===== config.mk =====
export PLATFORM = ihp-sg13g2
export DESIGN_NAME = axi_lite_uart_tx
export DESIGN_NICKNAME = d
export VERILOG_FILES = /design/src/rtl/uart_regs_pkg.sv /design/src/rtl/uart_tx_core.sv /design/src/rtl/axi_lite_uart_tx.sv
export SDC_FILE = /design/constraint.sdc
export NUM_CORES = 1
export LEC_CHECK = 0
export ABC_AREA = 1
export BUFFER_PORTS_ARGS = -buffer_cell sg13g2_buf_2
export CORE_MARGIN = 24
export CORE_UTILIZATION = 25
export DETAILED_ROUTE_END_ITERATION = 10
export SLEW_MARGIN = 20
export SYNTH_ARGS = -nofsm -noshare
export SYNTH_HDL_FRONTEND = slang
export SYNTH_SLANG_ARGS = --single-unit

===== constraint.sdc =====
create_clock -name ACLK -period 1.45 [get_ports ACLK]
set_input_delay 0.0725 -clock ACLK [delete_from_list [all_inputs] [get_ports ACLK]]
set_output_delay 0.0725 -clock ACLK [all_outputs]
set_load 0.01 [all_outputs]

===== src/rtl/uart_regs_pkg.sv =====
// rtl/uart_regs_pkg.sv - register offsets, status bits, response codes and TX state type
package uart_regs_pkg;

  localparam logic [3:0] OFF_TXDATA  = 4'h0;
  localparam logic [3:0] OFF_BAUDDIV = 4'h4;
  localparam logic [3:0] OFF_STATUS  = 4'h8;

  localparam int STAT_BUSY    = 0;
  localparam int STAT_OVERRUN = 1;

  localparam logic [1:0] RESP_OKAY   = 2'b00;
  localparam logic [1:0] RESP_SLVERR = 2'b10;
  localparam logic [1:0] RESP_DECERR = 2'b11;

  typedef enum logic [1:0] {IDLE, START, DATA, STOP} tx_state_t;

  // Misalignment is checked before the window so 0x0D reports SLVERR, not DECERR.
  function automatic logic [1:0] addr_resp(input logic [3:0] addr);
    if (addr[1:0] != 2'b00) return RESP_SLVERR;
    if (addr >= 4'hC)       return RESP_DECERR;
    return RESP_OKAY;
  endfunction

endpackage


===== src/rtl/uart_tx_core.sv =====
// rtl/uart_tx_core.sv - 8N1 shift engine, LSB first, bit period div+1 clocks
module uart_tx_core
  import uart_regs_pkg::*;
(
  input  logic        clk,
  input  logic        rst_n,
  input  logic        load,
  input  logic [7:0]  byte_in,
  input  logic [15:0] div_in,
  output logic        busy,
  output logic        done,
  output logic        tx
);

  tx_state_t   state_q, state_d;
  logic [15:0] cnt_q, cnt_d;
  logic [15:0] div_q, div_d;
  logic [2:0]  idx_q, idx_d;
  logic [7:0]  shreg_q, shreg_d;
  logic        tx_q, tx_d;
  logic        busy_q, busy_d;
  logic        bit_end;

  assign bit_end = (cnt_q == div_q);
  // Last cycle of the stop bit: a load here chains the next frame with no idle gap.
  assign done    = (state_q == STOP) && bit_end;
  assign busy    = busy_q;
  assign tx      = tx_q;

  always_comb begin
    state_d = state_q;
    cnt_d   = cnt_q;
    div_d   = div_q;
    idx_d   = idx_q;
    shreg_d = shreg_q;
    tx_d    = tx_q;
    busy_d  = busy_q;
    if (state_q != IDLE) cnt_d = bit_end ? 16'd0 : cnt_q + 16'd1;
    case (state_q)
      START: if (bit_end) begin
        state_d = DATA;
        idx_d   = 3'd0;
        tx_d    = shreg_q[0];
      end
      DATA: if (bit_end) begin
        if (idx_q == 3'd7) begin
          state_d = STOP;
          tx_d    = 1'b1;
        end else begin
          idx_d   = idx_q + 3'd1;
          shreg_d = {1'b0, shreg_q[7:1]};
          tx_d    = shreg_q[1];
        end
      end
      STOP: if (bit_end) begin
        state_d = IDLE;
        busy_d  = 1'b0;
        tx_d    = 1'b1;
      end
      default: ;
    endcase
    if (load && ((state_q == IDLE) || done)) begin
      state_d = START;
      cnt_d   = 16'd0;
      div_d   = div_in;
      idx_d   = 3'd0;
      shreg_d = byte_in;
      tx_d    = 1'b0;
      busy_d  = 1'b1;
    end
  end

  always_ff @(posedge clk or negedge rst_n) begin
    if (!rst_n) begin
      state_q <= IDLE;
      cnt_q   <= 16'd0;
      div_q   <= 16'd0;
      idx_q   <= 3'd0;
      shreg_q <= 8'd0;
      tx_q    <= 1'b1;
      busy_q  <= 1'b0;
    end else begin
      state_q <= state_d;
      cnt_q   <= cnt_d;
      div_q   <= div_d;
      idx_q   <= idx_d;
      shreg_q <= shreg_d;
      tx_q    <= tx_d;
      busy_q  <= busy_d;
    end
  end

endmodule


===== src/rtl/axi_lite_uart_tx.sv =====
// rtl/axi_lite_uart_tx.sv - AXI-Lite register slave driving an 8N1 UART transmitter
module axi_lite_uart_tx
  import uart_regs_pkg::*;
#(
  parameter int          AW          = 32,
  parameter int          DW          = 32,
  parameter logic [15:0] BAUDDIV_RST = 16'd867
) (
  input  logic            ACLK,
  input  logic            ARESETn,
  input  logic [AW-1:0]   S_AWADDR,
  input  logic            S_AWVALID,
  output logic            S_AWREADY,
  input  logic [DW-1:0]   S_WDATA,
  input  logic [DW/8-1:0] S_WSTRB,
  input  logic            S_WVALID,
  output logic            S_WREADY,
  output logic [1:0]      S_BRESP,
  output logic            S_BVALID,
  input  logic            S_BREADY,
  input  logic [AW-1:0]   S_ARADDR,
  input  logic            S_ARVALID,
  output logic            S_ARREADY,
  output logic [DW-1:0]   S_RDATA,
  output logic [1:0]      S_RRESP,
  output logic            S_RVALID,
  input  logic            S_RREADY,
  output logic            uart_tx
);

  logic          aw_held_q, aw_held_d;
  logic [3:0]    awaddr_q, awaddr_d;
  logic          w_held_q, w_held_d;
  logic [15:0]   wdata_q, wdata_d;
  logic [1:0]    wstrb_q, wstrb_d;
  logic          bvalid_q, bvalid_d;
  logic [1:0]    bresp_q, bresp_d;
  logic          rvalid_q, rvalid_d;
  logic [1:0]    rresp_q, rresp_d;
  logic [DW-1:0] rdata_q, rdata_d;
  logic [15:0]   bauddiv_q, bauddiv_d;
  logic          overrun_q, overrun_d;
  logic          commit, overrun_set, core_load, tx_busy, tx_done;
  logic [1:0]    wr_resp, rd_resp;
  logic          unused_bits;

  assign unused_bits = ^{S_AWADDR[AW-1:4], S_ARADDR[AW-1:4], S_WDATA[DW-1:16], S_WSTRB[DW/8-1:2]};

  assign S_AWREADY = !aw_held_q && !bvalid_q;
  assign S_WREADY  = !w_held_q && !bvalid_q;
  assign S_ARREADY = !rvalid_q;
  assign S_BVALID  = bvalid_q;
  assign S_BRESP   = bresp_q;
  assign S_RVALID  = rvalid_q;
  assign S_RRESP   = rresp_q;
  assign S_RDATA   = rdata_q;
  assign commit    = aw_held_q && w_held_q && !bvalid_q;
  assign wr_resp   = addr_resp(awaddr_q);
  assign rd_resp   = addr_resp(S_ARADDR[3:0]);

  always_comb begin
    aw_held_d   = aw_held_q;
    awaddr_d    = awaddr_q;
    w_held_d    = w_held_q;
    wdata_d     = wdata_q;
    wstrb_d     = wstrb_q;
    bvalid_d    = bvalid_q;
    bresp_d     = bresp_q;
    bauddiv_d   = bauddiv_q;
    overrun_d   = overrun_q;
    overrun_set = 1'b0;
    core_load   = 1'b0;
    if (S_AWVALID && S_AWREADY) begin
      aw_held_d = 1'b1;
      awaddr_d  = S_AWADDR[3:0];
    end
    if (S_WVALID && S_WREADY) begin
      w_held_d = 1'b1;
      wdata_d  = S_WDATA[15:0];
      wstrb_d  = S_WSTRB[1:0];
    end
    if (bvalid_q && S_BREADY) bvalid_d = 1'b0;
    if (commit) begin
      aw_held_d = 1'b0;
      w_held_d  = 1'b0;
      bvalid_d  = 1'b1;
      bresp_d   = wr_resp;
      if (wr_resp == RESP_OKAY) begin
        case (awaddr_q)
          OFF_TXDATA: if (wstrb_q[0]) begin
            // A frame finishing this very cycle counts as free.
            if (!tx_busy || tx_done) core_load = 1'b1;
            else begin
              bresp_d     = RESP_SLVERR;
              overrun_set = 1'b1;
            end
          end
          OFF_BAUDDIV: begin
            if (wstrb_q[0]) bauddiv_d[7:0]  = wdata_q[7:0];
            if (wstrb_q[1]) bauddiv_d[15:8] = wdata_q[15:8];
          end
          OFF_STATUS: if (wstrb_q[0] && wdata_q[STAT_OVERRUN]) overrun_d = 1'b0;
          default: ;
        endcase
      end
    end
    if (overrun_set) overrun_d = 1'b1;
  end

  always_comb begin
    rvalid_d = rvalid_q;
    rresp_d  = rresp_q;
    rdata_d  = rdata_q;
    if (rvalid_q && S_RREADY) rvalid_d = 1'b0;
    if (S_ARVALID && S_ARREADY) begin
      rvalid_d = 1'b1;
      rresp_d  = rd_resp;
      rdata_d  = '0;
      if (rd_resp == RESP_OKAY) begin
        case (S_ARADDR[3:0])
          OFF_BAUDDIV: rdata_d[15:0] = bauddiv_q;
          OFF_STATUS: begin
            rdata_d[STAT_BUSY]    = tx_busy;
            rdata_d[STAT_OVERRUN] = overrun_q;
          end
          default: ;
        endcase
      end
    end
  end

  always_ff @(posedge ACLK or negedge ARESETn) begin
    if (!ARESETn) begin
      aw_held_q <= 1'b0;
      awaddr_q  <= 4'd0;
      w_held_q  <= 1'b0;
      wdata_q   <= 16'd0;
      wstrb_q   <= 2'd0;
      bvalid_q  <= 1'b0;
      bresp_q   <= RESP_OKAY;
      rvalid_q  <= 1'b0;
      rresp_q   <= RESP_OKAY;
      rdata_q   <= '0;
      bauddiv_q <= BAUDDIV_RST;
      overrun_q <= 1'b0;
    end else begin
      aw_held_q <= aw_held_d;
      awaddr_q  <= awaddr_d;
      w_held_q  <= w_held_d;
      wdata_q   <= wdata_d;
      wstrb_q   <= wstrb_d;
      bvalid_q  <= bvalid_d;
      bresp_q   <= bresp_d;
      rvalid_q  <= rvalid_d;
      rresp_q   <= rresp_d;
      rdata_q   <= rdata_d;
      bauddiv_q <= bauddiv_d;
      overrun_q <= overrun_d;
    end
  end

  uart_tx_core u_core (
    .clk     (ACLK),
    .rst_n   (ARESETn),
    .load    (core_load),
    .byte_in (wdata_q[7:0]),
    .div_in  (bauddiv_q),
    .busy    (tx_busy),
    .done    (tx_done),
    .tx      (uart_tx)
  );

endmodule


== Word-level counts from Yosys, hierarchy flattened ==
Cells that the tools add are included.
Storage, ports and cells
  flip-flop bits (word level): 110
  bits of input ports: 107
  output and inout port bits: 42
Operators by class
  add/subtract/negate cells: 2
  magnitude comparators: 2
  eq/ne operators: 15
  mux-type cells: 71
  reduce and logical (&&, ||, !) cells: 48
Operators with widths (number)
  16-bit two-way mux: 4
  1-bit two-way mux: 37
  2-bit two-way mux: 17
  8-bit two-way mux: 4
  2-bit nonzero test: 15
  4-bit AND reduction: 5
  16-bit by 1-bit adder with 16-bit output (second input constant): 1
  16-bit == test: 1
  14-bit two-way mux: 1
  1-bit logical AND: 12
  3-bit two-way mux: 4
  3-bit by 1-bit inequality test with 1-bit output (second input constant): 3
  4-bit by 3-bit == test with 1-bit output (second input constant): 2
  4-bit == test (second input constant): 2
  4-bit >= comparator (second input constant): 2
  2-bit logical NOT: 3
  2-bit one-hot mux with 3 select lines: 1
  3-bit one-hot mux with 2 select lines: 1
  1-bit logical NOT: 5
  5-bit AND reduction: 1
  2-bit == test (second input constant): 2
  4-bit logical NOT: 1
  2-bit one-hot mux with 2 select lines: 1
  4-bit nonzero test: 1
  other kinds (11): 12

== Depth between registers and ports, before layout ==
Gate-level depths: netlist (run 1).
  depth in word-level cells: 11
  depth in mapped cells: 14
  gate-level depth less buffers: 14

== By module ==
From an unflattened synthesis (run 1), not the netlist that was laid out.
Second synthesis, totals
  cells, all modules: 550
  area, all modules: 9429.4 µm²
Modules (own cells, without submodules)
  axi_lite_uart_tx: instances 1, cells an instance 293, area an instance 5073.1 µm²
  uart_tx_core: instances 1, cells an instance 257, area an instance 4356.4 µm²

== Least setup slack after synthesis (run 1) ==
No wires, ideal clock.
  path type: reg-to-reg
  from: register u_core.cnt_q[0]
  to: register u_core.cnt_q[15]
  setup time: 0.118 ns
  arrival time: 1.186 ns
  required time: 1.332 ns
  setup slack: 0.146 ns
  stages on the path, launching flop included: 11
  period minus slack after synthesis: 1.304 ns
  path through: dfrbpq_1 > nand2_2 > nor2_2 > nand4_1 > nor3_2 > nand4_1 > nor3_2 > nand2_2 > nor2b_2 > nand2_2 > nor2b_1
On the way
  longest elaborated chain between the ends: 10
  elaborated cells between the ends (all ways): 15
  classes of those cells: add/sub: 1; eq/ne: 1; mux: 8; reduce/logical: 5
RTL lines
  start: declaration: line uart_tx_core.sv:16  | logic [15:0] cnt_q, cnt_d;
  start signal: assignment: line uart_tx_core.sv:84  | cnt_q <= cnt_d;
  16-bit == test: line uart_tx_core.sv:24  | assign bit_end = (cnt_q == div_q);
  1-bit logical AND: line uart_tx_core.sv:26  | assign done = (state_q == STOP) && bit_end;
  1-bit logical OR: line axi_lite_uart_tx.sv:92  | if (!tx_busy || tx_done) core_load = 1'b1;
  1-bit two-way mux: line axi_lite_uart_tx.sv:92
  1-bit two-way mux: line axi_lite_uart_tx.sv:90  | OFF_TXDATA: if (wstrb_q[0]) begin
  1-bit two-way mux: line axi_lite_uart_tx.sv:89  | case (awaddr_q)
  1-bit two-way mux: line axi_lite_uart_tx.sv:88  | if (wr_resp == RESP_OKAY) begin
  1-bit two-way mux: line axi_lite_uart_tx.sv:83  | if (commit) begin
  1-bit logical AND: line uart_tx_core.sv:62  | if (load && ((state_q == IDLE) || done)) begin
  16-bit two-way mux or 2-bit nonzero test (tied branches)
Parallel ways exist; a longest one is shown, timed or not. The select of a mux whose other input is x is not followed.
A chain may end at the register's enable or synchronous reset.

== Final worst setup path (run 1) ==
  from: register u_core.cnt_q[2]
  to: register u_core.div_q[14]
On the way
  longest elaborated chain between the ends: 9
  elaborated cells between the ends (all ways): 10
  classes of those cells: eq/ne: 1; mux: 5; reduce/logical: 4
RTL lines
  16-bit == test *: line uart_tx_core.sv:24
  1-bit logical AND *: line uart_tx_core.sv:26
  1-bit logical OR: line axi_lite_uart_tx.sv:92
  1-bit two-way mux: line axi_lite_uart_tx.sv:92
  1-bit two-way mux: line axi_lite_uart_tx.sv:90
  1-bit two-way mux: line axi_lite_uart_tx.sv:89
  1-bit two-way mux: line axi_lite_uart_tx.sv:88
  1-bit two-way mux: line axi_lite_uart_tx.sv:83
  1-bit logical AND *: line uart_tx_core.sv:62
  end signal: assignment: line uart_tx_core.sv:85  | div_q <= div_d;
  end: declaration: line uart_tx_core.sv:17  | logic [15:0] div_q, div_d;
Mark *: on every way between the ends. The rest lies on a longest branch, timed or not.

==> results.sh, run 1 <==
export IMPL_status="finished, violations left"
export IMPL_violations="max-fanout violations, negative setup slack"
export IMPL_cp_slowest_stage_delay_ps=200
export IMPL_final_cell_area_um2=11800
export IMPL_globalplace_congestion=0.493
export IMPL_drv_fanout=1
export IMPL_die_h_um=238
export IMPL_crit_fanout=8
export IMPL_clock_sinks=110
export IMPL_synth_seq_cells=110
export IMPL_dr_pass1_iters=4
export IMPL_die_width_um=238
export IMPL_power_density_nw_per_um2=892
export IMPL_fin_ws_ps=-17.1
export IMPL_crit_start="u_core.cnt_q[2]"
export IMPL_ff_latch_area_um2=5400
export IMPL_nWellTaps=0
export IMPL_routed_wl_mm=17.0
export IMPL_grt_pass1_vias=3938
export IMPL_cts_root_buf="buf_8"
export IMPL_clkTransAtPathRegs_ps=30
export IMPL_routed_via_density=5.56
export IMPL_yosys_top_cells_area="dfrbpq_1 (60%), mux2_1 (7.0%), nand2_1 (4.4%), o21ai_1 (3.9%), nor2_1 (3.5%)"
export IMPL_synth_comb_area_leader="simple AND/OR/NAND/NOR gates"
export IMPL_placed_area_um2=10100
export IMPL_vias=3761
export IMPL_cp_required_ps=1630
export IMPL_grt_max_degree=17
export IMPL_wl_per_cell_um=25.2
export IMPL_cp_arrival_ps=1650
export IMPL_peakVddDrop_mv=17.9
export IMPL_portBuffers=58
export IMPL_grt_setup_unrepaired="yes"
export IMPL_syn_to_final_growth_pct=29.9
export IMPL_syn_avg_cell_area_um2=18.2
export IMPL_clockBufferDepth=2
export IMPL_die_area_um2=56800
export IMPL_relSlewSlack_pct=87.9
export IMPL_clock_skew_final_ps=7.98
export IMPL_drive_above_1_share_pct=24.8
export IMPL_hold_viol=0
export IMPL_rows=49
export IMPL_netlist_area_leader_share_pct=59.6
export IMPL_synth_compound_area_share_pct=8.42
export IMPL_drt_iter0_drc=144
export IMPL_post_dp_hpwl_mm=13.4
export IMPL_synth_simple_gate_area_share_pct=16.0
export IMPL_ys_seq_area_share_pct=59.6
export IMPL_cts_tree="done"
export IMPL_start_util_pct=25.7
export IMPL_setup_worst_path_start_class="flop"
export IMPL_pre_cts_ws_ps=-53.2
export IMPL_synth_area_um2=9050
export IMPL_holdCritPathClass="input port to async pin"
export IMPL_drv_cap=0
export IMPL_clock_latency_ps=300
export IMPL_synth_mux_area_share_pct=7.02
export IMPL_reg2reg_from="u_core.cnt_q[2]"
export IMPL_numCtsBuffers=17
export IMPL_htreeDepth=4
export IMPL_finalCritPeriodShare_pct=101
export IMPL_antenna_found_initial=0
export IMPL_yosysUniqueCellTypes=33
export IMPL_leakage_nw=1550
export IMPL_clock_fmax_ghz=0.682
export IMPL_gr_total_overflow=0
export IMPL_yosys_area_share_xor_xnor_pct=2.73
export IMPL_tightest_slew_ps=304
export IMPL_netlist_instances=496
export IMPL_grt_pass1_wl_mm=26.2
export IMPL_pin_count=149
export IMPL_diodes=0
export IMPL_drc_errors=0
export IMPL_yosysTopAreaCell="dfrbpq_1"
export IMPL_setup_viol=10
export IMPL_ant_nets=0
export IMPL_slowest_stage="dfrbpq_2"
export IMPL_nets=784
export IMPL_core_area_um2=35200
export IMPL_fillCellCount=2227
export IMPL_finalSetupTns_ps=-95.1
export IMPL_period_needed_ps=1470
export IMPL_crit_chain="xnor2_1, nand2_1, nor2_2, nand2_2, nor2_2, nand2b_1, buf_1, nand2b_1, nand3_1, buf_2, buf_8, mux2_1"
export IMPL_multi_input_area_um2=3270
export IMPL_yosys_warnings=1
export IMPL_slew_viol_final=0
export IMPL_track_usage_pct=4.04
export IMPL_end_kind="flop"
export IMPL_worstSetupPathType="flop to flop"
[final timing paths]
path | slack, ps | depth (start not counted) | end
max | -20 | 12 | u_core.div_q[14]
max in group asynchronous | 940 | 3 | u_core.idx_q[1]
min | 30 | 1 | bauddiv_q[7]
min in group ACLK | 40 | 3 | S_RRESP[0]
min reg2reg | 280 | 1 | bauddiv_q[9]
max reg2reg | -20 | 12 | u_core.div_q[14]
[synth_stat cells, drive strengths merged]
cell type / n
nand4: 4
tielo: 1
nor4: 1
inv: 51
mux2: 35
a21oi: 34
and3: 1
nand3: 21
nor2b: 4
nand3b: 3
a22oi: 4
nor3: 18
or3: 1
buf: 32
and2: 1
dfrbpq: 110
xnor2: 17
nor2: 47
nand2b: 6
nand2: 62
a21o: 4
o21ai: 39
[sequential cells by signal, indices dropped and copies added, names as in the netlist]
signal	cells
u_core.div_q	16
S_RRESP	2
wdata_q	16
S_RDATA	16
S_BRESP	2
awaddr_q	4
S_BVALID	1
overrun_q	1
u_core.cnt_q	16
u_core.tx	1
aw_held_q	1
bauddiv_q	16
wstrb_q	2
S_RVALID	1
u_core.busy	1
w_held_q	1
u_core.shreg_q	8
u_core.idx_q	3
u_core.state_q	2
[layer usage]
layer / global-route usage (%) / routed length [µm] / vias up
Metal5: 0 / 0 / -
Metal2: 10.4 / 9920 / 1662
Metal3: 6.22 / 6960 / 42
Metal1: - / - / 2057
Metal4: 0 / 167 / 0
[metrics by stage]
stage / instances / hold slack, ps / util, % / power (mW)
3_5_place_dp: 622 / 211 / 28.8 / 7.51
5_1_grt: 677 / 19.7 / 33.4 / 11.0
6_report: 677 / 34.6 / 33.4 / 10.5
2_1_floorplan: 511 / 146 / - / 6.81
4_1_cts: 669 / 15.2 / 32.3 / 10.1
3_3_place_gp: 622 / 208 / 28.8 / 7.49
[layout by cell type (no fill, tap or decap)]
cell,n
dlygate4sd3_1,24
buf_8,11
and3_1,1
nand2b_1,5
inv_1,48
nor3_2,10
and2_1,1
a22oi_1,4
a21oi_1,21
a21o_1,4
nand3b_1,3
nor3_1,8
or3_1,1
nand2_1,45
nor2_1,32
nor2b_1,2
buf_1,72
inv_8,1
dfrbpq_1,105
buf_2,68
tielo,16
a21oi_2,13
nor2_2,15
nand2b_2,1
o21ai_1,39
mux2_1,35
inv_4,1
nand2_2,17
inv_2,3
nor4_1,1
buf_4,3
dfrbpq_2,5
nand3_1,21
buf_16,18
xnor2_1,17
nand4_1,4
nor2b_2,2
[critical path: cells and delay by family, from the launching register on]
kind                      cells  cell delay, ps
xor gates and xnor gates      1             110
DFF                           1             200
buffers and inverters         3             340
muxes                         1             130
and+or+nand+nor               7             560
[timing repair]
item,CTS,global route
pin swaps,7,17
setup endpoints to repair,34,46
setup buffers,5,8
endpoints found under the hold margin,24,0
hold buffers,24,0
gates resized for setup,14,52
cloned,0,0
[area by class of cell]
class	instances	share of cell area (%)
multi-input cells	302	27.9
clock buffers	17	6.38
flip-flops and latches	110	45.9
tie cells	16	0.988
repair buffers	179	16.2
clock inverters	2	0.0926
inverters	51	2.56
[report_power, final]
group	internal, mW	switching, mW	total [mW]
Clock	1.66	0.832	2.49
Combinational	1.18	1.15	2.33
Sequential	5.26	0.395	5.66
[kinds of logic after synthesis]
kind of cell           after synthesis
AND/OR/NAND/NOR                    169
flip-flops                         110
buffers and inverters               83
AO/OA/AOI/OAI                       81
multiplexers                        35
XOR/XNOR                            17
other                                1
Note: power is estimated with default switching activity, not from simulation.
==> inputs of run 2 (changes only) <==
Settings changed: CORE_UTILIZATION 25 to 41, PLACE_DENSITY from default to 0.66, SLEW_MARGIN 20 to default.
==> results.sh, run 2 (same netlist as run 1, synthesis figures left out) <==
export IMPL_status="finished, violations left"
export IMPL_violations="max-fanout violations, negative setup slack"
export IMPL_peakVddDrop_mv=48.1
export IMPL_numCtsBuffers=17
export IMPL_crit_fanout=7
export IMPL_dr_pass1_iters=6
export IMPL_track_usage_pct=5.78
export IMPL_die_h_um=197
export IMPL_reg2reg_from="u_core.cnt_q[12]"
export IMPL_p_int_mw=7.87
export IMPL_worstSetupPathType="flop to flop"
export IMPL_tightest_slew_ps=275
export IMPL_finalNonFillerCells=663
export IMPL_start_util_pct=42.5
export IMPL_pwr_share_comb_pct=20.4
export IMPL_drv_cap=0
export IMPL_finalCritPeriodShare_pct=103
export IMPL_power_frac_clock_pct=24.3
export IMPL_drc_errors=0
export IMPL_drive_above_1_share_pct=22.8
export IMPL_drt_iter0_drc=200
export IMPL_clock_fmax_ghz=0.673
export IMPL_hp_start="S_ARADDR[3]"
export IMPL_finalSetupTns_ps=-314
export IMPL_crit_chain="xnor2_1, nand2_1, nor2_1, nand2_1, nor2_2, nand2b_1, nand2b_1, nand3_1, buf_8, buf_2, buf_8, mux2_1"
export IMPL_ff_latch_area_um2=5410
export IMPL_setup_worst_path_start_class="flop"
export IMPL_wl_per_cell_um=25.3
export IMPL_post_dp_hpwl_mm=12.7
export IMPL_diodes=0
export IMPL_syn_to_final_growth_pct=27.5
export IMPL_cts_root_buf="buf_8"
export IMPL_die_width_um=197
export IMPL_grt_max_degree=17
export IMPL_nets=770
export IMPL_hold_viol=0
export IMPL_cp_arrival_ps=1670
export IMPL_rows=38
export IMPL_cp_slowest_stage_delay_ps=200
export IMPL_layout_common_cells="dfrbpq_1 (101), buf_2 (65), buf_1 (65)"
export IMPL_routed_top_layer="Metal5"
export IMPL_clock_skew_final_ps=6.63
export IMPL_gr_total_overflow=0
export IMPL_seqPwrFrac_pct=55.4
export IMPL_wl_metal4_um=277
export IMPL_globalplace_congestion=0.536
export IMPL_drv_fanout=1
export IMPL_cp_required_ps=1630
export IMPL_core_area_um2=21300
export IMPL_hold_ws_ps=45.8
export IMPL_slowest_stage="dfrbpq_2"
export IMPL_swShare_pct=22.9
export IMPL_vias=3743
export IMPL_routed_wl_mm=16.8
export IMPL_routed_wl_metal3_mm=7.27
export IMPL_power_density_nw_per_um2=885
export IMPL_leakage_nw=694
export IMPL_end_kind="flop"
export IMPL_grt_setup_unrepaired="yes"
export IMPL_clock_sinks=110
export IMPL_clock_latency_ps=300
export IMPL_wl_metal2_mm=9.21
export IMPL_routed_via_density=5.65
export IMPL_fillCellCount=1130
export IMPL_pin_count=149
export IMPL_multi_input_area_um2=3220
export IMPL_grt_pass1_vias=3962
export IMPL_dp_cells=599
export IMPL_relSlewSlack_pct=89.0
export IMPL_period_needed_ps=1490
export IMPL_ant_nets=0
export IMPL_placed_area_um2=9950
export IMPL_cts_tree="done"
export IMPL_clockBufferDepth=2
export IMPL_setup_viol=14
export IMPL_nWellTaps=0
export IMPL_grt_pass1_wl_mm=25.7
export IMPL_fin_ws_ps=-36.5
export IMPL_antenna_found_initial=0
export IMPL_final_cell_area_um2=11500
export IMPL_holdCritPathClass="input port to flop"
export IMPL_clkTransAtPathRegs_ps=30
export IMPL_die_area_um2=38600
export IMPL_r2r_slack_ps=-40
export IMPL_crit_start="u_core.cnt_q[12]"
export IMPL_portBuffers=58
export IMPL_power_switching_mw=2.33
export IMPL_slew_viol_final=0
export IMPL_final_common_cell="dfrbpq_1"
export IMPL_htreeDepth=4
-- run 2: changes by cell type in the layout (fill, tap and decap cells not counted), moves of 5 or more --
cell,before,now
nor2_2,15,10
a21oi_1,21,30
buf_1,72,65
nor2_1,32,37
a21oi_2,13,4
-- run 2: stage by stage --
stage	setup slack [ps]	power [mW]	utilization, %
floorplan	146	6.81	-
global placement	-42.6	7.39	46.7
detailed placement	-58.3	7.46	46.7
CTS	2.93	10.0	52.5
global route	-159	10.7	54.1
finish	-36.5	10.2	54.1
-- run 2: layer usage --
layer | vias up | track usage (%)
Metal2 | 1652 | 14.1
Metal1 | 2028 | -
Metal5 | - | 0
Metal3 | 61 | 9.50
Metal4 | 2 | 0
-- run 2: power groups by stage --
stage               sequential [mW]  combinational [mW]  clock (mW)
global placement               5.68                1.72           0
global route                   5.73                2.31        2.63
detailed placement             5.69                1.77           0
CTS                            5.66                1.85        2.52
finish                         5.65                2.08        2.48
floorplan                      5.55                1.25           0
-- run 2: cell type report --
class                      count  share of cell area, %
timing repair buffer         165                   15.0
multi-input combinational    302                   27.9
tie                           16                   1.01
sequential                   110                   46.9
clock inverter                 2                 0.0944
clock buffer                  17                   6.50
inverter                      51                   2.61
-- run 2: what timing repair did --
action,in CTS,in global routing
setup buffers,6,17
endpoints found under the hold margin,24,1
hold buffers,24,1
endpoints found under the setup margin,34,46
gates resized for setup,15,34
pin swaps,6,14
-- run 2: worst max-delay path, delay by kind of cell (launching register included) --
family                    cells  cell delay [ps]
xor gates and xnor gates      1              100
buffers and inverters         3              300
DFF                           1              200
muxes                         1              130
and+or+nand+nor               7              630
-- run 2: final timing paths --
path / end / depth (start not counted)
hold / removal: S_RRESP[0] / 3
max in group asynchronous: u_core.idx_q[0] / 4
hold reg to reg: bauddiv_q[8] / 1
min in group asynchronous: u_core.div_q[15] / 2
setup / recovery: u_core.div_q[2] / 12
setup reg to reg: u_core.div_q[2] / 12
